Note: the PDK is modified. The flow below ran on ASAP7 with modified .lib files, in which the cells' delays, pin capacitances and power were randomly rescaled. The results are therefore not those of the original ASAP7. The other PDK files (.lef, .gds, wire RC) are unchanged.

**src/rtl/fetch_halfword_aligner_pkg.sv**
```systemverilog
// Shared types and helpers for the fetch halfword aligner.
package fetch_pkg;
  typedef enum logic [1:0] {IDLE, REQ, WAIT, WAIT_DISCARD} fetch_state_t;

  localparam int HW_W = 16;

  function automatic logic is_compressed(input logic [HW_W-1:0] hw);
    return hw[1:0] != 2'b11;
  endfunction
endpackage

```
**src/rtl/fetch_halfword_aligner_fifo.sv**
```systemverilog
// Halfword FIFO: shift-register storage with the head always at slot 0,
// push/pop of one or two entries per cycle and a synchronous flush.
module halfword_fifo import fetch_pkg::*; #(
  parameter int DEPTH = 4,
  parameter int W     = HW_W
) (
  input  logic                         clk,
  input  logic                         rst_n,
  input  logic                         flush,
  input  logic [1:0]                   push_n,
  input  logic [1:0][W-1:0]            push_data,
  input  logic [1:0]                   pop_n,
  output logic [$clog2(DEPTH+1)-1:0]   count,
  output logic [W-1:0]                 head0,
  output logic [W-1:0]                 head1
);
  localparam int CW = $clog2(DEPTH+1);

  logic [DEPTH-1:0][W-1:0] mem, mem_nxt;
  logic [CW-1:0]           base;

  // Pop shifts the survivors down first; pushes land right after them.
  always_comb begin
    base    = count - CW'(pop_n);
    mem_nxt = mem >> (W * int'(pop_n));
    for (int i = 0; i < DEPTH; i++) begin
      if (push_n != 2'd0 && CW'(i) == base)          mem_nxt[i] = push_data[0];
      if (push_n == 2'd2 && CW'(i) == base + CW'(1)) mem_nxt[i] = push_data[1];
    end
  end

  always_ff @(posedge clk or negedge rst_n) begin
    if (!rst_n) begin
      mem   <= '0;
      count <= '0;
    end else if (flush) begin
      count <= '0;
    end else begin
      mem   <= mem_nxt;
      count <= base + CW'(push_n);
    end
  end

  assign head0 = mem[0];
  assign head1 = mem[1];
endmodule

```
**src/rtl/fetch_halfword_aligner.sv**
```systemverilog
// Fetch aligner: word reads in, whole 16/32-bit instructions out.
// Optional access-fault tracking is enabled with `define FETCH_ACCESS_FAULT_EN.
module fetch_halfword_aligner #(
  parameter int          BUF_HW   = 4,
  parameter logic [31:0] RESET_PC = 32'h0000_0000
) (
  input  logic        Clk,
  input  logic        ResetN,
  output logic        FetchReq,
  output logic [31:0] FetchAddr,
  input  logic        FetchGnt,
  input  logic        FetchRValid,
  input  logic [31:0] FetchRData,
`ifdef FETCH_ACCESS_FAULT_EN
  input  logic        FetchRErr,
  output logic        InstrFault,
`endif
  output logic        InstrValid,
  input  logic        InstrReady,
  output logic [31:0] InstrData,
  output logic        InstrCompressed,
  output logic [31:0] InstrPC,
  input  logic        Redirect,
  input  logic [31:0] RedirectPC
);
  import fetch_pkg::*;

  localparam int CW = $clog2(BUF_HW+1);
`ifdef FETCH_ACCESS_FAULT_EN
  localparam int EW = HW_W + 1;
`else
  localparam int EW = HW_W;
`endif

  fetch_state_t        state;
  logic                drop_low;
  logic [31:0]         head_pc;
  logic [CW-1:0]       count;
  logic [EW-1:0]       head0, head1;
  logic [HW_W-1:0]     hw0, hw1;
  logic                flt0, flt1;
  logic                one_hw, fault_instr, accept, rsp_take, fetch_stop;
  logic [1:0]          push_n, pop_n;
  logic [1:0][EW-1:0]  push_data;
  logic [HW_W-1:0]     rsp_lo, rsp_hi;

  assign rsp_lo = FetchRData[15:0];
  assign rsp_hi = FetchRData[31:16];

`ifdef FETCH_ACCESS_FAULT_EN
  logic faulted;
  assign push_data[0] = {FetchRErr, drop_low ? rsp_hi : rsp_lo};
  assign push_data[1] = {FetchRErr, rsp_hi};
  assign flt0         = head0[HW_W];
  assign flt1         = head1[HW_W];
  assign fetch_stop   = faulted;

  always_ff @(posedge Clk or negedge ResetN) begin
    if (!ResetN)                    faulted <= 1'b0;
    else if (Redirect)              faulted <= 1'b0;
    else if (rsp_take && FetchRErr) faulted <= 1'b1;
  end
`else
  assign push_data[0] = drop_low ? rsp_hi : rsp_lo;
  assign push_data[1] = rsp_hi;
  assign flt0         = 1'b0;
  assign flt1         = 1'b0;
  assign fetch_stop   = 1'b0;
`endif

  assign hw0 = head0[HW_W-1:0];
  assign hw1 = head1[HW_W-1:0];

  // A faulted head is presented alone so a bad parcel can never stall waiting for a partner.
  assign one_hw      = is_compressed(hw0) | flt0;
  assign fault_instr = flt0 | (~one_hw & flt1);

  assign InstrValid      = one_hw ? (count != '0) : (count >= CW'(2));
  assign InstrCompressed = InstrValid & one_hw;
  assign InstrPC         = head_pc;
  assign InstrData       = (!InstrValid || fault_instr) ? 32'h0 :
                           one_hw ? {16'h0, hw0} : {hw1, hw0};
`ifdef FETCH_ACCESS_FAULT_EN
  assign InstrFault      = InstrValid & fault_instr;
`endif

  assign accept   = InstrValid & InstrReady & ~Redirect;
  assign pop_n    = !accept ? 2'd0 : (one_hw ? 2'd1 : 2'd2);
  assign rsp_take = (state == WAIT) & FetchRValid & ~Redirect;
  assign push_n   = !rsp_take ? 2'd0 : (drop_low ? 2'd1 : 2'd2);

  halfword_fifo #(.DEPTH(BUF_HW), .W(EW)) u_fifo (
    .clk       (Clk),
    .rst_n     (ResetN),
    .flush     (Redirect),
    .push_n    (push_n),
    .push_data (push_data),
    .pop_n     (pop_n),
    .count     (count),
    .head0     (head0),
    .head1     (head1)
  );

  always_ff @(posedge Clk or negedge ResetN) begin
    if (!ResetN) begin
      state     <= IDLE;
      FetchReq  <= 1'b0;
      FetchAddr <= RESET_PC & 32'hFFFF_FFFC;
      drop_low  <= RESET_PC[1];
      head_pc   <= RESET_PC & 32'hFFFF_FFFE;
    end else begin
      if (Redirect) begin
        FetchAddr <= RedirectPC & 32'hFFFF_FFFC;
        drop_low  <= RedirectPC[1];
        head_pc   <= RedirectPC & 32'hFFFF_FFFE;
      end else begin
        if (accept) head_pc <= head_pc + (one_hw ? 32'd2 : 32'd4);
        if (rsp_take) begin
          FetchAddr <= FetchAddr + 32'd4;
          drop_low  <= 1'b0;
        end
      end

      case (state)
        IDLE:
          if (!Redirect && !fetch_stop && count <= CW'(BUF_HW-2)) begin
            state    <= REQ;
            FetchReq <= 1'b1;
          end
        REQ:
          // A grant coinciding with a redirect is for the old address.
          if (FetchGnt) begin
            state    <= Redirect ? WAIT_DISCARD : WAIT;
            FetchReq <= 1'b0;
          end
        WAIT:
          if (Redirect)         state <= FetchRValid ? IDLE : WAIT_DISCARD;
          else if (FetchRValid) state <= IDLE;
        WAIT_DISCARD:
          if (FetchRValid) begin
            state    <= REQ;
            FetchReq <= 1'b1;
          end
        default: begin
          state    <= IDLE;
          FetchReq <= 1'b0;
        end
      endcase
    end
  end
endmodule

```
**config.mk**
```make
export PLATFORM = asap7
export DESIGN_NAME = fetch_halfword_aligner
export DESIGN_NICKNAME = d
export VERILOG_FILES = /design/src/rtl/fetch_halfword_aligner_pkg.sv /design/src/rtl/fetch_halfword_aligner_fifo.sv /design/src/rtl/fetch_halfword_aligner.sv
export SDC_FILE = /design/constraint.sdc
export NUM_CORES = 1
export LEC_CHECK = 0
export BC_NLDM_LIB_FILES = /design/modified/asap7sc7p5t_AO_RVT_FF_nldm_211120.lib /design/modified/asap7sc7p5t_INVBUF_RVT_FF_nldm_220122.lib /design/modified/asap7sc7p5t_OA_RVT_FF_nldm_211120.lib /design/modified/asap7sc7p5t_SIMPLE_RVT_FF_nldm_211120.lib /design/modified/asap7sc7p5t_SEQ_RVT_FF_nldm_220123.lib
export BUFFER_PORTS_ARGS = -buffer_cell BUFx2_ASAP7_75t_R
export CAP_MARGIN = 20
export CORE_MARGIN = 1.5
export CORE_UTILIZATION = 25
export CORNER = BC
export CTS_CLUSTER_SIZE = 8
export DETAILED_ROUTE_END_ITERATION = 12
export PLACE_DENSITY = 0.54
export SLEW_MARGIN = 30
export SYNTH_ARGS = -nofsm -noshare
export SYNTH_HDL_FRONTEND = slang
export SYNTH_HIERARCHICAL = 1
export SYNTH_MINIMUM_KEEP_SIZE = 0
export SYNTH_SLANG_ARGS = --single-unit
```
**constraint.sdc**
```tcl
# times in ps, capacitances in fF
create_clock -name Clk -period 500 [get_ports Clk]
set_input_delay 100 -clock Clk [delete_from_list [all_inputs] [get_ports Clk]]
set_output_delay 100 -clock Clk [all_outputs]
set_load 1 [all_outputs]
```
**asap7_excerpts/config.mk**
```make
# From asap7/config.mk (excerpt)
# A value set with ?= is a default, which the design's own settings replace.
export DONT_USE_CELLS          = *x1p*_ASAP7* *xp*_ASAP7*
export DONT_USE_CELLS          += SDF* ICG*
export PLACE_DENSITY ?= 0.60
export MIN_ROUTING_LAYER       ?= M2
export MIN_CLK_ROUTING_LAYER   ?= M4
export MAX_ROUTING_LAYER       ?= M7
```
**asap7_excerpts/tech.lef**
```lef
# From asap7/lef/asap7_tech_1x_201209.lef (excerpt)
LAYER M2
  TYPE ROUTING ;
  DIRECTION HORIZONTAL ;
  WIDTH 0.018 ;
  PITCH 0.045 0.036 ;
END M2
LAYER M3
  TYPE ROUTING ;
  DIRECTION VERTICAL ;
  PITCH 0.036 ;
  WIDTH 0.018 ;
END M3
LAYER M4
  TYPE ROUTING ;
  DIRECTION HORIZONTAL ;
  PITCH 0.048 ;
  WIDTH 0.024 ;
END M4
LAYER M5
  TYPE ROUTING ;
  DIRECTION VERTICAL ;
  PITCH 0.048 ;
  WIDTH 0.024 ;
END M5
LAYER M6
  TYPE ROUTING ;
  DIRECTION HORIZONTAL ;
  PITCH 0.064 ;
  WIDTH 0.032 ;
END M6
LAYER M7
  TYPE ROUTING ;
  DIRECTION VERTICAL ;
  PITCH 0.064 ;
  WIDTH 0.032 ;
  TYPE ROUTING ;
  DIRECTION VERTICAL ;
END M7
# From asap7/lef/asap7sc7p5t_28_R_1x_220121a.lef (excerpt)
SITE asap7sc7p5t
  CLASS CORE ;
  SIZE 0.054 BY 0.270 ;
END asap7sc7p5t
```
**asap7_excerpts/setRC.tcl**
```tcl
# From asap7/setRC.tcl (excerpt)
# Resistance in kohm and capacitance in fF, per um of wire. Final timing uses extracted values instead.
set_layer_rc -layer M2 -resistance 4.62311E-02 -capacitance 1.84542E-01
set_layer_rc -layer M3 -resistance 3.63251E-02 -capacitance 1.53955E-01
set_layer_rc -layer M4 -resistance 2.03083E-02 -capacitance 1.89434E-01
set_layer_rc -layer M5 -resistance 1.93005E-02 -capacitance 1.71593E-01
set_layer_rc -layer M6 -resistance 1.18619E-02 -capacitance 1.76146E-01
set_layer_rc -layer M7 -resistance 1.25311E-02 -capacitance 1.47030E-01
set_wire_rc -signal -resistance 3.23151E-02 -capacitance 1.73323E-01
set_wire_rc -clock -resistance 5.13971E-02 -capacitance 1.44549E-01
```
**asap7_excerpts/modified/cells.lib**
```liberty
/* Modified .lib (not the original ASAP7 values) */
/* An excerpt, not the whole library; the values are the modified ones that the flow read. Cells:
   for some kinds of gate, the type with the most total area after synthesis of the first run. It
   also covers part of the worst setup path after layout of the first run. Delay tables are given
   for some arcs of that path, cut to the rows and columns near its slews and loads. Of an arc's
   conditions, only those that set its delay on the path are kept. The other tables are samples, cut
   to their first index points. All files have the units and conditions of the first. Other cells,
   attributes and tables are omitted. */
/* /design/modified/asap7sc7p5t_AO_RVT_FF_nldm_211120.lib (modified) */
library (asap7sc7p5t_AO_RVT_FF_nldm_211120) {
  delay_model : table_lookup;
  capacitive_load_unit (1,ff);
  leakage_power_unit : "1pW";
  time_unit : "1ps";
  voltage_unit : "1V";
  nom_voltage : 0.77;
  lu_table_template (delay_template_7x7_x1) {
    variable_1 : input_net_transition;
    variable_2 : total_output_net_capacitance;
  }
  power_lut_template (power_template_7x7_x1) {
    variable_1 : input_transition_time;
    variable_2 : total_output_net_capacitance;
  }
  cell (AO21x1_ASAP7_75t_R) {
    area : 0.08748;
    leakage_power () {
      value : 114.001;
    }
    pin (Y) {
      direction : output;
      function : "(A1 * A2) + (B)";
      timing () {
        related_pin : "A1";
        timing_sense : positive_unate;
        timing_type : combinational;
        cell_rise (delay_template_7x7_x1) {
          index_1 ("5, 10");
          index_2 ("0.72, 1.44");
          values ( \
            "13.1669, 15.5959", \
            "14.1044, 16.5374" \
          );
        }
      }
      internal_power () {
        related_pin : "B";
        when : "(!A1 * !A2)";
        rise_power (power_template_7x7_x1) {
          index_1 ("5, 10, 20");
          index_2 ("0.72, 1.44, 2.88");
          values ( \
            "0.105879, 0.11086, 0.115179", \
            "0.100795, 0.104893, 0.109364", \
            "0.097818, 0.101533, 0.106255" \
          );
        }
      }
    }
    pin (A1) {
      direction : input;
      capacitance : 0.719209;
      rise_capacitance : 0.719209;
      fall_capacitance : 0.709453;
    }
    pin (A2) {
      direction : input;
      capacitance : 0.735641;
      rise_capacitance : 0.735641;
      fall_capacitance : 0.735441;
    }
    pin (B) {
      direction : input;
      capacitance : 0.735977;
      rise_capacitance : 0.727109;
      fall_capacitance : 0.735977;
    }
  }
}
/* /design/modified/asap7sc7p5t_INVBUF_RVT_FF_nldm_220122.lib (modified) */
library (asap7sc7p5t_INVBUF_RVT_FF_nldm_211120) {
  lu_table_template (delay_template_7x7_x1) {
    variable_1 : input_net_transition;
    variable_2 : total_output_net_capacitance;
  }
  cell (BUFx2_ASAP7_75t_R) {
    area : 0.0729;
    leakage_power () {
      value : 145.254;
    }
    pin (Y) {
      direction : output;
      function : "A";
      timing () {
        related_pin : "A";
        timing_sense : positive_unate;
        timing_type : combinational;
        cell_rise (delay_template_7x7_x1) {
          index_1 ("5, 10");
          index_2 ("1.44, 2.88, 5.76");
          values ( \
            "12.9613, 15.2973, 19.4394", \
            "14.5188, 16.8487, 20.9934" \
          );
        }
      }
    }
    pin (A) {
      direction : input;
      capacitance : 0.571272;
      rise_capacitance : 0.571272;
      fall_capacitance : 0.570939;
    }
  }
  cell (INVx1_ASAP7_75t_R) {
    area : 0.04374;
    leakage_power () {
      value : 78.2789;
    }
    pin (Y) {
      direction : output;
      function : "!A";
      timing () {
        related_pin : "A";
        timing_sense : negative_unate;
        timing_type : combinational;
        cell_rise (delay_template_7x7_x1) {
          index_1 ("20, 40, 80");
          index_2 ("2.88, 5.76, 11.52");
          values ( \
            "18.4854, 27.2296, 44.5185", \
            "24.6568, 35.1999, 52.7628", \
            "33.1901, 47.3838, 68.6475" \
          );
        }
      }
    }
    pin (A) {
      direction : input;
      capacitance : 0.772599;
      rise_capacitance : 0.772556;
      fall_capacitance : 0.772599;
    }
  }
}
/* /design/modified/asap7sc7p5t_OA_RVT_FF_nldm_211120.lib (modified) */
library (asap7sc7p5t_OA_RVT_FF_nldm_211120) {
  lu_table_template (delay_template_7x7_x1) {
    variable_1 : input_net_transition;
    variable_2 : total_output_net_capacitance;
  }
  power_lut_template (power_template_7x7_x1) {
    variable_1 : input_transition_time;
    variable_2 : total_output_net_capacitance;
  }
  cell (OA211x2_ASAP7_75t_R) {
    area : 0.11664;
    leakage_power () {
      value : 305.439;
    }
    pin (Y) {
      direction : output;
      function : "(A1 * B * C) + (A2 * B * C)";
      internal_power () {
        related_pin : "C";
        when : "(!A1 * A2 * B)";
        rise_power (power_template_7x7_x1) {
          index_1 ("5, 10, 20");
          index_2 ("1.44, 2.88, 5.76");
          values ( \
            "0.256383, 0.263086, 0.273402", \
            "0.254006, 0.260481, 0.270886", \
            "0.251055, 0.256525, 0.259716" \
          );
        }
      }
    }
    pin (A1) {
      direction : input;
      capacitance : 0.449168;
      rise_capacitance : 0.44541;
      fall_capacitance : 0.449168;
    }
    pin (A2) {
      direction : input;
      capacitance : 0.473448;
      rise_capacitance : 0.473156;
      fall_capacitance : 0.473448;
    }
    pin (B) {
      direction : input;
      capacitance : 0.362724;
      rise_capacitance : 0.362724;
      fall_capacitance : 0.357142;
    }
    pin (C) {
      direction : input;
      capacitance : 0.371227;
      rise_capacitance : 0.371227;
      fall_capacitance : 0.364488;
    }
  }
  cell (OAI21x1_ASAP7_75t_R) {
    area : 0.11664;
    pin (Y) {
      direction : output;
      function : "(!A1 * !A2) + (!B)";
      timing () {
        related_pin : "A2";
        timing_sense : negative_unate;
        timing_type : combinational;
        cell_rise (delay_template_7x7_x1) {
          index_1 ("5, 10, 20");
          index_2 ("0.72, 1.44, 2.88, 5.76");
          values ( \
            "8.76586, 10.9255, 15.1732, 23.6048", \
            "10.1165, 12.3067, 16.5733, 25.0171", \
            "12.2156, 14.7175, 19.3301, 27.8154" \
          );
        }
      }
    }
    pin (A1) {
      direction : input;
      capacitance : 1.02854;
      rise_capacitance : 1.02854;
      fall_capacitance : 1.01668;
    }
    pin (A2) {
      direction : input;
      capacitance : 0.895504;
      rise_capacitance : 0.894416;
      fall_capacitance : 0.895504;
    }
    pin (B) {
      direction : input;
      capacitance : 1.14448;
      rise_capacitance : 1.14396;
      fall_capacitance : 1.14448;
    }
  }
}
/* /design/modified/asap7sc7p5t_SIMPLE_RVT_FF_nldm_211120.lib (modified) */
library (asap7sc7p5t_SIMPLE_RVT_FF_nldm_250407) {
  lu_table_template (delay_template_7x7) {
    variable_1 : input_net_transition;
    variable_2 : total_output_net_capacitance;
  }
  cell (AND2x2_ASAP7_75t_R) {
    area : 0.08748;
    cell_leakage_power : 207.454;
    leakage_power () {
      value : 207.454;
    }
    pin (Y) {
      direction : output;
      function : "(A * B)";
    }
    pin (A) {
      direction : input;
      capacitance : 0.639046;
      rise_capacitance : 0.639046;
      fall_capacitance : 0.626287;
    }
    pin (B) {
      direction : input;
      capacitance : 0.652022;
      rise_capacitance : 0.651037;
      fall_capacitance : 0.652022;
    }
  }
  cell (AND3x1_ASAP7_75t_R) {
    area : 0.08748;
    pin (Y) {
      direction : output;
      function : "(A * B * C)";
      timing () {
        related_pin : "C";
        timing_sense : positive_unate;
        timing_type : combinational;
        cell_rise (delay_template_7x7) {
          index_1 ("10, 20, 40");
          index_2 ("0.72, 1.44, 2.88");
          values ( \
            "14.2432, 16.3234, 19.8871", \
            "15.2021, 17.2893, 20.8626", \
            "16.5838, 18.7293, 22.3633" \
          );
        }
      }
    }
    pin (A) {
      direction : input;
      capacitance : 0.738254;
      rise_capacitance : 0.737237;
      fall_capacitance : 0.738254;
    }
    pin (B) {
      direction : input;
      capacitance : 0.692065;
      rise_capacitance : 0.692065;
      fall_capacitance : 0.679442;
    }
    pin (C) {
      direction : input;
      capacitance : 0.729321;
      rise_capacitance : 0.729321;
      fall_capacitance : 0.71583;
    }
  }
  cell (FAx1_ASAP7_75t_R) {
    area : 0.20412;
    cell_leakage_power : 389.752;
    leakage_power () {
      value : 389.752;
    }
    pin (CON) {
      direction : output;
      function : "(!A * !B) + (!A * !CI) + (!B * !CI)";
    }
    pin (SN) {
      direction : output;
      function : "(A * B * !CI) + (A * !B * CI) + (!A * B * CI) + (!A * !B * !CI)";
      timing () {
        related_pin : "B";
        timing_sense : positive_unate;
        timing_type : combinational;
        when : "(!A * CI)";
        cell_fall (delay_template_7x7) {
          index_1 ("20, 40");
          index_2 ("5.76, 11.52");
          values ( \
            "84.4746, 148.361", \
            "90.2253, 154.149" \
          );
        }
      }
    }
    pin (A) {
      direction : input;
      capacitance : 1.85938;
      rise_capacitance : 1.85938;
      fall_capacitance : 1.85767;
    }
    pin (B) {
      direction : input;
      capacitance : 2.0402;
      rise_capacitance : 2.03723;
      fall_capacitance : 2.0402;
    }
    pin (CI) {
      direction : input;
      capacitance : 1.50267;
      rise_capacitance : 1.50063;
      fall_capacitance : 1.50267;
    }
  }
  cell (NAND2x1_ASAP7_75t_R) {
    area : 0.08748;
    cell_leakage_power : 117.567;
    leakage_power () {
      value : 117.567;
    }
    pin (Y) {
      direction : output;
      function : "(!A) + (!B)";
      timing () {
        related_pin : "A";
        timing_sense : negative_unate;
        timing_type : combinational;
        cell_fall (delay_template_7x7) {
          index_1 ("40, 80");
          index_2 ("0.72, 1.44, 2.88");
          values ( \
            "7.33425, 9.34087, 12.6955", \
            "8.16146, 10.8784, 15.3222" \
          );
        }
      }
    }
    pin (A) {
      direction : input;
      capacitance : 1.18688;
      rise_capacitance : 1.18688;
      fall_capacitance : 1.14984;
    }
    pin (B) {
      direction : input;
      capacitance : 1.1886;
      rise_capacitance : 1.18683;
      fall_capacitance : 1.1886;
    }
  }
  cell (NOR2x1_ASAP7_75t_R) {
    area : 0.08748;
    cell_leakage_power : 100.462;
    leakage_power () {
      value : 100.462;
    }
    pin (Y) {
      direction : output;
      function : "(!A * !B)";
      timing () {
        related_pin : "A";
        timing_sense : negative_unate;
        timing_type : combinational;
        cell_rise (delay_template_7x7) {
          index_1 ("5, 10, 20");
          index_2 ("0.72, 1.44");
          values ( \
            "7.13901, 9.12662", \
            "8.42133, 10.4724", \
            "10.0734, 12.5188" \
          );
        }
      }
    }
    pin (A) {
      direction : input;
      capacitance : 0.882446;
      rise_capacitance : 0.852728;
      fall_capacitance : 0.882446;
    }
    pin (B) {
      direction : input;
      capacitance : 0.894394;
      rise_capacitance : 0.894394;
      fall_capacitance : 0.892806;
    }
  }
  cell (OR3x1_ASAP7_75t_R) {
    area : 0.08748;
    cell_leakage_power : 189.297;
    leakage_power () {
      value : 189.297;
    }
    pin (Y) {
      direction : output;
      function : "(A) + (B) + (C)";
      timing () {
        related_pin : "C";
        timing_sense : positive_unate;
        timing_type : combinational;
        cell_rise (delay_template_7x7) {
          index_1 ("160, 320");
          index_2 ("0.72, 1.44");
          values ( \
            "21.2967, 23.2213", \
            "24.8376, 27.0549" \
          );
        }
      }
    }
    pin (A) {
      direction : input;
      capacitance : 0.68638;
      rise_capacitance : 0.68638;
      fall_capacitance : 0.68509;
    }
    pin (B) {
      direction : input;
      capacitance : 0.643846;
      rise_capacitance : 0.631533;
      fall_capacitance : 0.643846;
    }
    pin (C) {
      direction : input;
      capacitance : 0.678581;
      rise_capacitance : 0.664821;
      fall_capacitance : 0.678581;
    }
  }
  cell (TIEHIx1_ASAP7_75t_R) {
    area : 0.04374;
    cell_leakage_power : 1.25403;
    leakage_power () {
      value : 1.25403;
    }
    pin (H) {
      direction : output;
      function : "1";
    }
  }
  cell (XNOR2x2_ASAP7_75t_R) {
    area : 0.16038;
    cell_leakage_power : 308.73;
    leakage_power () {
      value : 308.73;
    }
    pin (Y) {
      direction : output;
      function : "(A * B) + (!A * !B)";
      timing () {
        related_pin : "A";
        timing_sense : non_unate;
        timing_type : combinational;
        cell_rise (delay_template_7x7) {
          index_1 ("5, 10, 20");
          index_2 ("1.44, 2.88, 5.76");
          values ( \
            "16.7956, 18.6322, 21.9295", \
            "17.7315, 19.5724, 22.8665", \
            "19.3694, 21.2081, 24.5106" \
          );
        }
      }
    }
    pin (A) {
      direction : input;
      capacitance : 1.17964;
      rise_capacitance : 1.17265;
      fall_capacitance : 1.17964;
    }
    pin (B) {
      direction : input;
      capacitance : 1.10563;
      rise_capacitance : 1.10563;
      fall_capacitance : 1.00086;
    }
  }
}
/* /design/modified/asap7sc7p5t_SEQ_RVT_FF_nldm_220123.lib (modified) */
library (asap7sc7p5t_SEQ_RVT_FF_nldm_220123) {
  lu_table_template (delay_template_7x7) {
    variable_1 : input_net_transition;
    variable_2 : total_output_net_capacitance;
  }
  power_lut_template (passive_power_template_7x1) {
    variable_1 : input_transition_time;
  }
  cell (DFFASRHQNx1_ASAP7_75t_R) {
    area : 0.37908;
    leakage_power () {
      value : 510.998;
    }
    pin (QN) {
      direction : output;
      function : "IQN";
      timing () {
        related_pin : "CLK";
        timing_sense : non_unate;
        timing_type : rising_edge;
        cell_fall (delay_template_7x7) {
          index_1 ("5, 10, 20");
          index_2 ("1.44, 2.88, 5.76");
          values ( \
            "35.1834, 40.6782, 49.0592", \
            "36.5208, 42.0162, 50.3947", \
            "38.9533, 44.4562, 52.8351" \
          );
        }
      }
    }
    pin (CLK) {
      direction : input;
      capacitance : 0.603782;
      rise_capacitance : 0.603782;
      fall_capacitance : 0.60355;
      internal_power () {
        when : "(!D * !RESETN * !SETN * !QN)";
        rise_power (passive_power_template_7x1) {
          index_1 ("5, 10");
          values ( \
            "0.26091, 0.257135" \
          );
        }
      }
    }
    pin (D) {
      direction : input;
      capacitance : 0.748115;
      rise_capacitance : 0.748115;
      fall_capacitance : 0.744613;
    }
    pin (RESETN) {
      direction : input;
      capacitance : 0.963491;
      rise_capacitance : 0.963491;
      fall_capacitance : 0.960364;
    }
    pin (SETN) {
      direction : input;
      capacitance : 1.39735;
      rise_capacitance : 1.39453;
      fall_capacitance : 1.39735;
    }
    ff (IQN,IQNN) {
      clear : "!SETN";
      clocked_on : "CLK";
      next_state : "!D";
      preset : "!RESETN";
    }
  }
}
```
# results with the modified .lib
Word-level counts from Yosys, hierarchy flattened
Index checks and enable logic that the tools add are counted.
{"block": "classes", "n_addsub": 5, "order_cmp": 2, "n_eq_ne": 15, "n_shift": 1, "n_mux": 36, "n_bitwise": 6, "reduce_logical": 20}
{"op": "$mux 32", "count": 6}
{"op": "$mux 16", "count": 9}
{"op": "$shr 64x6->64", "count": 1}
{"op": "$add 32x3->32", "count": 1}
{"op": "$add 32x3->32 const B", "count": 1}
{"op": "$mux 2", "count": 10}
{"op": "$eq 2x3->1 const A", "count": 4}
{"op": "$logic_and 1x1->1", "count": 9}
{"op": "$ne 2x2->1 const B", "count": 4}
{"op": "$pmux 2 s4", "count": 1}
{"op": "$reduce_and 4->1", "count": 2}
{"op": "$mux 1", "count": 7}
{"op": "$eq 1x3->1 const A", "count": 2}
{"op": "$eq 2x2->1 const B", "count": 3}
{"op": "$logic_not 3->1", "count": 2}
{"op": "$mux 3", "count": 2}
{"op": "$reduce_bool 2->1", "count": 3}
{"op": "$reduce_bool 3->1", "count": 2}
{"op": "$and 1x1->1", "count": 5}
{"op": "$add 3x1->3 const B", "count": 1}
{"op": "$add 3x2->3", "count": 1}
{"op": "$ge 3x2->1 const B", "count": 1}
{"op": "$le 3x2->1 const B", "count": 1}
{"op": "$ne 3x3->1 const B", "count": 1}
{"op": "6 further kinds", "count": 6}
{"block": "totals", "ff_bits": 135, "input_bits": 70, "output_inout_bits": 99, "elab_cells": 95}

Longest topological paths before layout
Gate-level depths: netlist of the first run.
{"block": "depth", "word_depth": 10, "mapped_depth": 18, "ltp_nobuf": 11}

By module
The synthesis of the first run kept the hierarchy.
{"mod": "halfword_fifo", "n_inst": 1, "cells_each": 620, "area_each_um2": 80.584, "seq_area_each_um2": 25.398}
{"mod": "fetch_halfword_aligner", "n_inst": 1, "cells_each": 540, "area_each_um2": 70.013, "seq_area_each_um2": 24.640}

Least setup slack after synthesis of the first run
Ideal clock, no wire load.
{"block": "synth_timing", "path_kind": "input to register", "start": "input port Redirect", "end": "register u_fifo.mem (netlist bit u_fifo/head1[11])", "setup_ps": 12.9, "t_arrival_ps": 456.0, "required_time_ps": 487.1, "setup_slack_ps": 31.0, "cell_stages": 15, "n_path_buf": 6, "path_cell_list": "INVx1 BUFx2 BUFx2 AND3x1 BUFx4f BUFx2 NAND2x1 FAx1 BUFx2 INVx1 OR5x1 AO21x2 BUFx3 NAND2x1 OA31x2"}
{"block": "synth_via", "elab_chain_len": 8, "word_cells_on_any_way": 16, "classes_between": "add/sub: 2; eq/ne: 3; shift: 1; mux: 4; bitwise: 3; reduce/logical: 3"}
{"item": "from (decl)", "line": "fetch_halfword_aligner.sv:23", "text": "input logic Redirect,"}
{"item": "$not 1->1 *", "line": "fetch_halfword_aligner.sv:87", "text": "assign accept = InstrValid & InstrReady & ~Redirect;"}
{"item": "$and 1x1->1 *", "line": "fetch_halfword_aligner.sv:87"}
{"item": "$mux 2 *", "line": "fetch_halfword_aligner.sv:88", "text": "assign pop_n = !accept ? 2'd0 : (one_hw ? 2'd1 : 2'd2);"}
{"item": "net pop_n[0]", "line": "fetch_halfword_aligner.sv:43", "text": "logic [1:0] push_n, pop_n;"}
{"item": "$sub 3x2->3", "line": "fetch_halfword_aligner_fifo.sv:24", "text": "base = count - CW'(pop_n);"}
{"item": "$add 3x1->3 or $eq 1x3->1 (tied branches)", "line": "fetch_halfword_aligner_fifo.sv:28, fetch_halfword_aligner_fifo.sv:27"}
{"item": "$eq 1x3->1 or $logic_and 1x1->1 (tied branches)", "line": "fetch_halfword_aligner_fifo.sv:28, fetch_halfword_aligner_fifo.sv:27"}
{"item": "$logic_and 1x1->1 or $mux 16 (tied branches)", "line": "fetch_halfword_aligner_fifo.sv:28, fetch_halfword_aligner_fifo.sv:27"}
{"item": "$mux 16 *", "line": "fetch_halfword_aligner_fifo.sv:28", "text": "if (push_n == 2'd2 && CW'(i) == base + CW'(1)) mem_nxt[i] = push_data[1];"}
{"item": "to (signal assigned)", "line": "fetch_halfword_aligner_fifo.sv:39", "text": "mem <= mem_nxt;"}
{"item": "to (decl)", "line": "fetch_halfword_aligner_fifo.sv:19", "text": "logic [DEPTH-1:0][W-1:0] mem, mem_nxt;"}
The timed path passes the listed nets; every way through them passes the cells marked *.
A chain may end at the register's enable or synchronous reset.

Final worst setup path of the first run
{"block": "layout_timing", "start": "register u_fifo.count[0]", "end": "register u_fifo.mem (netlist bit u_fifo/head1[2])"}
{"block": "layout_via", "elab_chain_len": 10, "word_cells_on_any_way": 15, "classes_between": "add/sub: 2; order compare: 1; eq/ne: 2; shift: 1; mux: 4; bitwise: 2; reduce/logical: 3"}
{"item": "from (decl)", "line": "fetch_halfword_aligner_fifo.sv:13", "text": "output logic [$clog2(DEPTH+1)-1:0] count,"}
{"item": "from (signal assigned)", "line": "fetch_halfword_aligner_fifo.sv:40", "text": "count <= base + CW'(push_n);"}
{"item": "$ge 3x2->1 or $reduce_bool 3->1 (tied branches)", "line": "fetch_halfword_aligner.sv:78", "text": "assign InstrValid = one_hw ? (count != '0) : (count >= CW'(2));"}
{"item": "$mux 1 *", "line": "fetch_halfword_aligner.sv:78"}
{"item": "$and 1x1->1 * (2 in a row)", "line": "fetch_halfword_aligner.sv:87"}
{"item": "$mux 2 *", "line": "fetch_halfword_aligner.sv:88"}
{"item": "net pop_n[1]", "line": "fetch_halfword_aligner.sv:43"}
{"item": "$sub 3x2->3", "line": "fetch_halfword_aligner_fifo.sv:24"}
{"item": "$add 3x1->3 or $eq 1x3->1 (tied branches)", "line": "fetch_halfword_aligner_fifo.sv:28, fetch_halfword_aligner_fifo.sv:27"}
{"item": "$eq 1x3->1 or $logic_and 1x1->1 (tied branches)", "line": "fetch_halfword_aligner_fifo.sv:28, fetch_halfword_aligner_fifo.sv:27"}
{"item": "$logic_and 1x1->1 or $mux 16 (tied branches)", "line": "fetch_halfword_aligner_fifo.sv:28, fetch_halfword_aligner_fifo.sv:27"}
{"item": "$mux 16 *", "line": "fetch_halfword_aligner_fifo.sv:28"}
Marks and branches as above.

Use of the excerpt's cells after synthesis of the first run
{"cell_type": "DFFASRHQNx1", "count": 132, "total_area_um2": 50.039}
{"cell_type": "AO21x1", "count": 118, "total_area_um2": 10.323}
{"cell_type": "OA211x2", "count": 68, "total_area_um2": 7.932}
{"cell_type": "AND2x2", "count": 84, "total_area_um2": 7.348}
{"cell_type": "BUFx2", "count": 96, "total_area_um2": 6.998}
{"cell_type": "OR3x1", "count": 80, "total_area_um2": 6.998}
{"cell_type": "INVx1", "count": 125, "total_area_um2": 5.468}
{"cell_type": "XNOR2x2", "count": 34, "total_area_um2": 5.453}
{"cell_type": "NAND2x1", "count": 52, "total_area_um2": 4.549}
{"cell_type": "OAI21x1", "count": 38, "total_area_um2": 4.432}
{"cell_type": "AND3x1", "count": 44, "total_area_um2": 3.849}
{"cell_type": "NOR2x1", "count": 10, "total_area_um2": 0.875}
{"cell_type": "FAx1", "count": 2, "total_area_um2": 0.408}
{"cell_type": "TIEHIx1", "count": 2, "total_area_um2": 0.087}
{"cell_type": "other types (36)", "count": 275, "total_area_um2": 35.838}
{"cell_type": "all cells", "count": 1160, "total_area_um2": 150.597}

Cell delays on the worst setup path of the routed design of the first run
Loads are pin plus wire capacitance. Wire resistance can move a delay away from a plain table lookup.
{"block": "layout_path_start", "path_kind": "register to register", "launch_clk_at_ps": 59.9}
{"cell_type": "DFFASRHQNx1", "arc": "CLK->QN", "edge_in_out": "rise->fall", "input_wire_delay_ps": 0.0, "input_transition_ps": 9.7, "fanout": 5, "load_cap_fF": 5.65, "arc_delay_ps": 49.7, "t_out_ps": 109.6}
{"cell_type": "INVx1", "arc": "A->Y", "edge_in_out": "fall->rise", "input_wire_delay_ps": 0.4, "input_transition_ps": 36.0, "fanout": 4, "load_cap_fF": 4.61, "arc_delay_ps": 29.4, "t_out_ps": 139.4}
{"cell_type": "NAND2x1", "arc": "A->Y", "edge_in_out": "rise->fall", "input_wire_delay_ps": 0.3, "input_transition_ps": 41.2, "fanout": 2, "load_cap_fF": 1.55, "arc_delay_ps": 9.6, "t_out_ps": 149.3}
{"cell_type": "OAI21x1", "arc": "A2->Y", "edge_in_out": "fall->rise", "input_wire_delay_ps": 0.1, "input_transition_ps": 11.6, "fanout": 3, "load_cap_fF": 2.47, "arc_delay_ps": 15.7, "t_out_ps": 165.1}
{"cell_type": "AND3x1", "arc": "C->Y", "edge_in_out": "rise->rise", "input_wire_delay_ps": 0.2, "input_transition_ps": 26.9, "fanout": 2, "load_cap_fF": 1.71, "arc_delay_ps": 18.4, "t_out_ps": 183.7}
{"cell_type": "INVx1", "arc": "A->Y", "edge_in_out": "rise->fall", "input_wire_delay_ps": 0.1, "input_transition_ps": 12.3, "fanout": 2, "load_cap_fF": 3.34, "arc_delay_ps": 14.9, "t_out_ps": 198.8}
{"cell_type": "FAx1", "arc": "B->SN", "edge_in_out": "fall->fall", "input_wire_delay_ps": 0.3, "input_transition_ps": 22.4, "fanout": 9, "load_cap_fF": 9.26, "arc_delay_ps": 120.0, "t_out_ps": 319.1}
{"cell_type": "OA21x2", "arc": "B->Y", "edge_in_out": "fall->fall", "input_wire_delay_ps": 1.1, "input_transition_ps": 167.3, "fanout": 3, "load_cap_fF": 2.83, "arc_delay_ps": 45.9, "t_out_ps": 366.1}
{"cell_type": "NAND2x1", "arc": "B->Y", "edge_in_out": "fall->rise", "input_wire_delay_ps": 0.2, "input_transition_ps": 16.4, "fanout": 32, "load_cap_fF": 31.86, "arc_delay_ps": 70.4, "t_out_ps": 436.6}
{"cell_type": "OR3x1", "arc": "C->Y", "edge_in_out": "rise->rise", "input_wire_delay_ps": 11.4, "input_transition_ps": 174.9, "fanout": 1, "load_cap_fF": 0.50, "arc_delay_ps": 21.0, "t_out_ps": 469.0}
{"cell_type": "OA211x2", "arc": "B->Y", "edge_in_out": "rise->rise", "input_wire_delay_ps": 0.0, "input_transition_ps": 7.2, "fanout": 1, "load_cap_fF": 1.15, "arc_delay_ps": 22.8, "t_out_ps": 491.8}
{"cell_type": "OA31x2", "arc": "A3->Y", "edge_in_out": "rise->rise", "input_wire_delay_ps": 0.2, "input_transition_ps": 12.3, "fanout": 1, "load_cap_fF": 0.78, "arc_delay_ps": 21.9, "t_out_ps": 513.9}
{"block": "layout_path_end", "t_arrival_ps": 513.9, "required_time_ps": 546.7, "setup_slack_ps": 32.8}

# results with the modified .lib
==> qor.csv, run 1 <==
metric;value;unit
fraction of registers with async set/reset;1.00;
core area;596;um2
post-placement cell count;1526;
Pleak;218;nW
top_reg_cell synth;DFFASRHQNx1;
Power Dens Cells;9960;nW/um2
TritonCTS clock tree;built;
mapped cell area;151;um2
Simple-Gate Fraction of Synth Area;0.230;
synth unique cells;50;
Worst IR Drop VDD;2.79;mV
compound-gate portion of the synthesized area;0.277;
CTS buffer count;17;
Clock Latency Late Sink;64;ps
worst hold start;FetchReq;
DR vias/cell;7.81;
most common library cell in the layout ignoring fill and taps;BUFx2;
NumNets Final;1438;
Initial Util;0.253;
critical path capture point type;register;
most frequent cells in the layout;163 x BUFx2, 132 x DFFASRHQNx1, 132 x TIEHIx1;
YS warnings;33;
run status;completed;
first-pass GRT wire length;6850;um
final WL;4770;um
Synth area leader;DFFASRHQNx1;
XOR/XNOR Fraction of Synth Area;0.0453;
crit path DAT;514;ps
Final Instance Area;171;um2
largest net degree at the start of global routing;94;
Achievable Freq;2140;MHz
final setup fails;0;
CP Cell Sequence;INVx1, NAND2x1, OAI21x1, AND3x1, INVx1, FAx1, OA21x2, NAND2x1, OR3x1, OA211x2, OA31x2;
Setup Buffers After CTS;0;
adder and majority gate portion of the synthesized area;0.00271;
critical path class;register to register;
routability cong.;0.565;
Wirelength per Cell;3.06;um
main combinational cell family by area after synthesis;compound AO/OA/AOI/OAI gates;
RSZ-0062 raised after global routing;false;
share of cells above drive strength 1;0.369;
wire length on M2;1830;um
WP data required;547;ps
total congestion overflow;0;
register-to-register setup slack;33;ps
CTS resizes;0;
Port Buf Inserts;164;
max-slew violation count;0;
drc violations;0;
CP max stage delay;120;ps
hold path cells;1;
CTS H-tree depth;4;
CTS Buffer Depth;2;
Post-CTS Hold Fix Bufs;0;
DR iter-0 viols;271;
Die Area;759;um2
ANT nets after route;0;
R2R cell count;11;
gr usage total;0.0743;
Max-Cap Viols;0;
setup TNS;0;ps
skew final;6.29;ps
number of global-route vias before repair;10578;
Boundary Pins;169;
M4 WL;500;um
Mapped Avg Cell Area;0.130;um2
diode count;0;
Tcrit/Tclk final;0.934;
Power, Total;0.00171;W
WHS;39.2;ps
Die Height;27.5;um
top cells by area, synth;DFFASRHQNx1 33%, AO21x1 6.9%, OA211x2 5.3%;
Finished Layout Cells;1557;
Die X;27.5;um
FP Rows;90;
Area Overhead vs Synth;13.8;%
DR pass1 iterations;4;
CP Launch Type;register;
post-synthesis sequential area ratio;0.332;
worst-margin pin slew;175;ps
worst r2r dst;u_fifo/head1[2];
routed length on M3;2290;um
root buf cell;BUFx8;
post-route minimum period;467;ps
hold-critical path endpoint;FetchReq;
Slew HR;0.453;
Synth Register Bits;132;
RR Startpoint;u_fifo/count[0];
cells after synthesis;1160;
Fin. Hold Viols;0;
CTS sink cnt;132;
Critical Path Fanout Max;32;
post-placement cell area;164;um2
slowest CP cell;FAx1;
Worst-path clk slew;10;ps
dpl hpwl;3320;um
vias;12158;
worst hold path class;register to register;
Synth top area share;0.332;
==> worst max path at each step <==
stage / cells after the start / start / end / slack (ps)
after floorplan: 15 / Redirect / u_fifo/head1[11] / 31
after global placement: 11 / InstrReady / u_fifo/head1[7] / 4
after detailed placement: 11 / InstrReady / u_fifo/head1[7] / 2
after CTS: 11 / u_fifo/count[0] / u_fifo/head1[14] / 42
after global routing: 11 / u_fifo/count[0] / u_fifo/head1[2] / 22
final: 11 / u_fifo/count[0] / u_fifo/head1[2] / 33
==> through the flow <==
| stage | util | worst slack (ps) |
|---|---|---|
| 3_5_place_dp | 0.276 | 1.75 |
| 2_1_floorplan | - | 31.0 |
| 3_3_place_gp | 0.276 | 4.43 |
| 6_report | 0.288 | 32.8 |
| 5_1_grt | 0.288 | 21.9 |
| 4_1_cts | 0.287 | 41.8 |
==> worst max-delay path: cells and delay by family (launching register included) <==
family / cells / cell delay, ps
flip-flops: 1 / 50
AO/OA/AOI/OAI: 4 / 106
buffers and inverters: 2 / 44
AND/OR/NAND/NOR: 4 / 119
adder cells (fa/ha/maj): 1 / 120
==> cell usage after synthesis (3+ instances only) <==
cell and n:
DFFASRHQNx1 132, INVx1 125, AO21x1 118, BUFx2 96, AND2x2 84, OR3x1 80
OA211x2 68, NAND2x1 52, AND3x1 44, OAI21x1 38, OR4x1 35, OAI22x1 34
XNOR2x2 34, OR2x2 33, OR5x1 19, OA31x2 17, AOI22x1 16, BUFx6f 16
OA22x2 16, OA21x2 12, BUFx3 10, NOR2x1 10, AOI21x1 7, BUFx4f 6
XNOR2x1 6, AO21x2 5, AO31x2 5, AO22x1 4, AND5x1 3, AO22x2 3
INVx2 3, OR3x4 3
==> per-layer routing <==
layer	GRT usage	vias to the layer above	share of wire
M7	0	-	0
M4	0.0283	111	0.10
M5	0.0194	2	0.031
M6	0	0	0
M2	0.169	6932	0.38
M3	0.146	825	0.48
M1	-	4288	-
==> cell type report <==
type | instances | area, um2
fillers | 2771 | 424
repair buffers | 184 | 14.1
multi-input cells | 768 | 83.6
clock inverters | 5 | 0.292
inverters | 128 | 5.66
flip-flops and latches | 132 | 50.0
clock buffers | 25 | 6.43
well taps | 180 | 5.25
tie cells | 135 | 5.90
==> state kept, by name, indices dropped and copies added (netlist names) <==
signal / cells
u_fifo/mem: 32
InstrPC: 31
FetchAddr: 30
u_fifo/head0: 16
u_fifo/head1: 16
u_fifo/count: 3
state: 2
FetchReq: 1
drop_low: 1
==> kinds of logic (layout without fill, tap and decap cells) <==
logic type,count (synthesis),in the layout
flops,132,132
xor+xnor,42,42
other cells,3,135
buf+inv,257,342
simple gates,375,375
fa+ha+maj,2,2
compound gates,349,349
==> power breakdown <==
| part | total, W | switching [W] | internal, W |
|---|---|---|---|
| sequential | 0.000519 | 0.000117 | 0.000402 |
| combinational | 0.000611 | 0.000329 | 0.000282 |
| clock | 0.000576 | 0.000209 | 0.000368 |
| total | 0.00171 | 0.000654 | 0.00105 |
Power figures use the tool's default switching activity.
==> run 2: changes to the inputs <==
==> constraint.sdc (replaced) <==
# times in ps, capacitances in fF
create_clock -name Clk -period 480 [get_ports Clk]
set_input_delay 96 -clock Clk [delete_from_list [all_inputs] [get_ports Clk]]
set_output_delay 96 -clock Clk [all_outputs]
set_load 1 [all_outputs]
# results with the modified .lib
==> qor.csv, run 2 (synthesis results as in run 1) <==
metric;value;unit;change
vias;12212;;+0.44%
CTS sink cnt;132;;unchanged
Critical Path Fanout Max;18;;-44%
DR vias/cell;7.83;;+0.25%
Largest delay share family, worst path;simple AND/OR/NAND/NOR gates;;
Pleak;220;nW;+0.79%
Top reg by flops;u_fifo/mem;;
core area;596;um2;unchanged
FP Rows;90;;unchanged
gr usage total;0.0739;;-0.000356
most frequent cells in the layout;163 x BUFx2, 132 x DFFASRHQNx1, 132 x TIEHIx1;;
Reg power frac;0.294;;-0.010
pre-CTS setup slack;-2.11;ps;-3.86 ps
Fillers;2758;;-0.47%
Worst-path clk slew;11;ps;about the same
Port Buf Inserts;164;;unchanged
CTS buffer count;17;;unchanged
final WL;4760;um;-0.34%
Clock Power Share;0.365;;+0.027
Area Overhead vs Synth;14.3;%;
NumNets Final;1439;;+0.070%
total congestion overflow;0;;unchanged
final setup fails;0;;unchanged
Wirelength per Cell;3.05;um;-0.53%
Bufs and invs on worst path;2;;unchanged
Die X;27.5;um;unchanged
M4 usage;0.0262;;-0.00211
DR iter-0 viols;311;;+15%
post-route minimum period;451;ps;-15.8 ps
M4 WL;526;um;+5.2%
Achievable Freq;2220;MHz;+3.5%
Worst IR Drop VDD;4.07;mV;+46%
crit path DAT;499;ps;-15 ps
Tcrit/Tclk final;0.940;;+0.00606
RSZ-0062 raised after global routing;false;;
drc violations;0;;unchanged
post-placement cell area;164;um2;about the same
number of global-route vias before repair;10750;;+1.6%
Net Switching;0.000692;W;+5.8%
Setup Buffers After CTS;0;;unchanged
busiest grt layer;M2;;
critical path class;register to register;;
ANT nets after route;0;;unchanged
critical path capture point type;register;;
Boundary Pins;169;;unchanged
Fin. Hold Viols;0;;unchanged
largest net degree at the start of global routing;93;;-1.1%
Initial Util;0.253;;unchanged
worst-margin pin slew;191;ps;+15.8 ps
WP data required;527;ps;-19 ps
root buf cell;BUFx8;;
CP max stage delay;117;ps;-3 ps
wire length on M2;1800;um;-1.8%
dpl hpwl;3320;um;+0.14%
routability cong.;0.549;;-2.8%
CTS resizes;0;;unchanged
combinational cell fraction of total power;0.341;;-0.017
most common library cell in the layout ignoring fill and taps;BUFx2;;
routed length on M3;2230;um;-2.9%
worst hold path class;register to register;;
Die Area;759;um2;unchanged
diode count;0;;unchanged
DR pass1 iterations;4;;unchanged
CTS H-tree depth;4;;unchanged
TritonCTS clock tree;built;;
skew final;8.40;ps;+2.11 ps
max-slew violation count;0;;unchanged
Clock Latency Late Sink;65;ps;about the same
Post-CTS Hold Fix Bufs;0;;unchanged
share of cells above drive strength 1;0.370;;+0.00137
Slew HR;0.404;;-0.0493
CP Launch Type;register;;
Die Height;27.5;um;unchanged
M3 Use GR;0.143;;-0.00352
Max-Cap Viols;0;;unchanged
Sw Share;0.375;;-0.00893
CTS Buffer Depth;2;;unchanged
slowest CP cell;FAx1;;
M2 Resource Use GR;0.167;;-0.00129
Pint;0.00115;W;+9.9%
first-pass GRT wire length;6810;um;-0.47%
Largest register FFs;32;;unchanged
final setup margin;28.6;ps;-4.22 ps
run status;completed;;
Final Instance Area;172;um2;+0.49%
Power Dens Cells;10700;nW/um2;+7.8%
CP Cell Sequence;INVx1, NAND2x1, OAI21x1, AND3x1, INVx1, FAx1, OR5x1, AND3x1, NOR2x1, OA22x2;;
run 2: cell count changes in the layout (fill, tap and decap cells not counted):
cell / change
BUFx3: +3
BUFx6f: -1
BUFx16f: +3
INVx2: +1
BUFx4: -3
run 2: power groups by stage:
stage	registers (W)	logic [W]	clock network [W]
floorplan	0.000525	0.000593	0
CTS	0.000542	0.000632	0.000681
detailed placement	0.000547	0.000629	0
global route	0.000551	0.000661	0.000697
finish	0.000543	0.000629	0.000675
global placement	0.000547	0.000626	0
run 2: final timing paths:
kind / slack [ps] / depth (start not counted) / startpoint / endpoint
worst max register to register: 29 / 10 / u_fifo/count[0] / u_fifo/head0[9]
min in group asynchronous: 43 / 1 / ResetN / u_fifo/mem[54]
worst min register to register: 39 / 1 / FetchReq / FetchReq
max in group asynchronous: 336 / 2 / ResetN / InstrPC[2]
worst min-delay path: 39 / 1 / FetchReq / FetchReq
worst max-delay path: 29 / 10 / u_fifo/count[0] / u_fifo/head0[9]
run 2: layout make-up:
type	instances	area (um2)	area share
timing repair buffer	185	13.9	0.0809
multi-input combinational	768	83.6	0.486
tie	135	5.90	0.0343
inverter	128	5.66	0.0329
sequential	132	50.0	0.291
clock inverter	6	0.350	0.00203
tap	180	5.25	0.0305
clock buffer	26	7.41	0.0430
run 2: per-stage QoR:
step           instances  hold slack [ps]  utilization  TNS (ps)  total power [W]
3_5_place_dp        1528             39.4        0.276     -21.4          0.00118
4_1_cts             1560             38.6        0.289         0          0.00186
2_1_floorplan       1292             37.3            -         0          0.00112
3_3_place_gp        1528             39.0        0.276         0          0.00117
6_report            1560             39.3        0.289         0          0.00185
5_1_grt             1560             40.3        0.289         0          0.00191
run 2: per-layer routing:
layer / part of all wire / vias to the layer above
M5: 0.044 / 0
M6: 0 / 0
M7: 0 / -
M1: - / 4292
M2: 0.38 / 6864
M4: 0.11 / 137
M3: 0.47 / 919
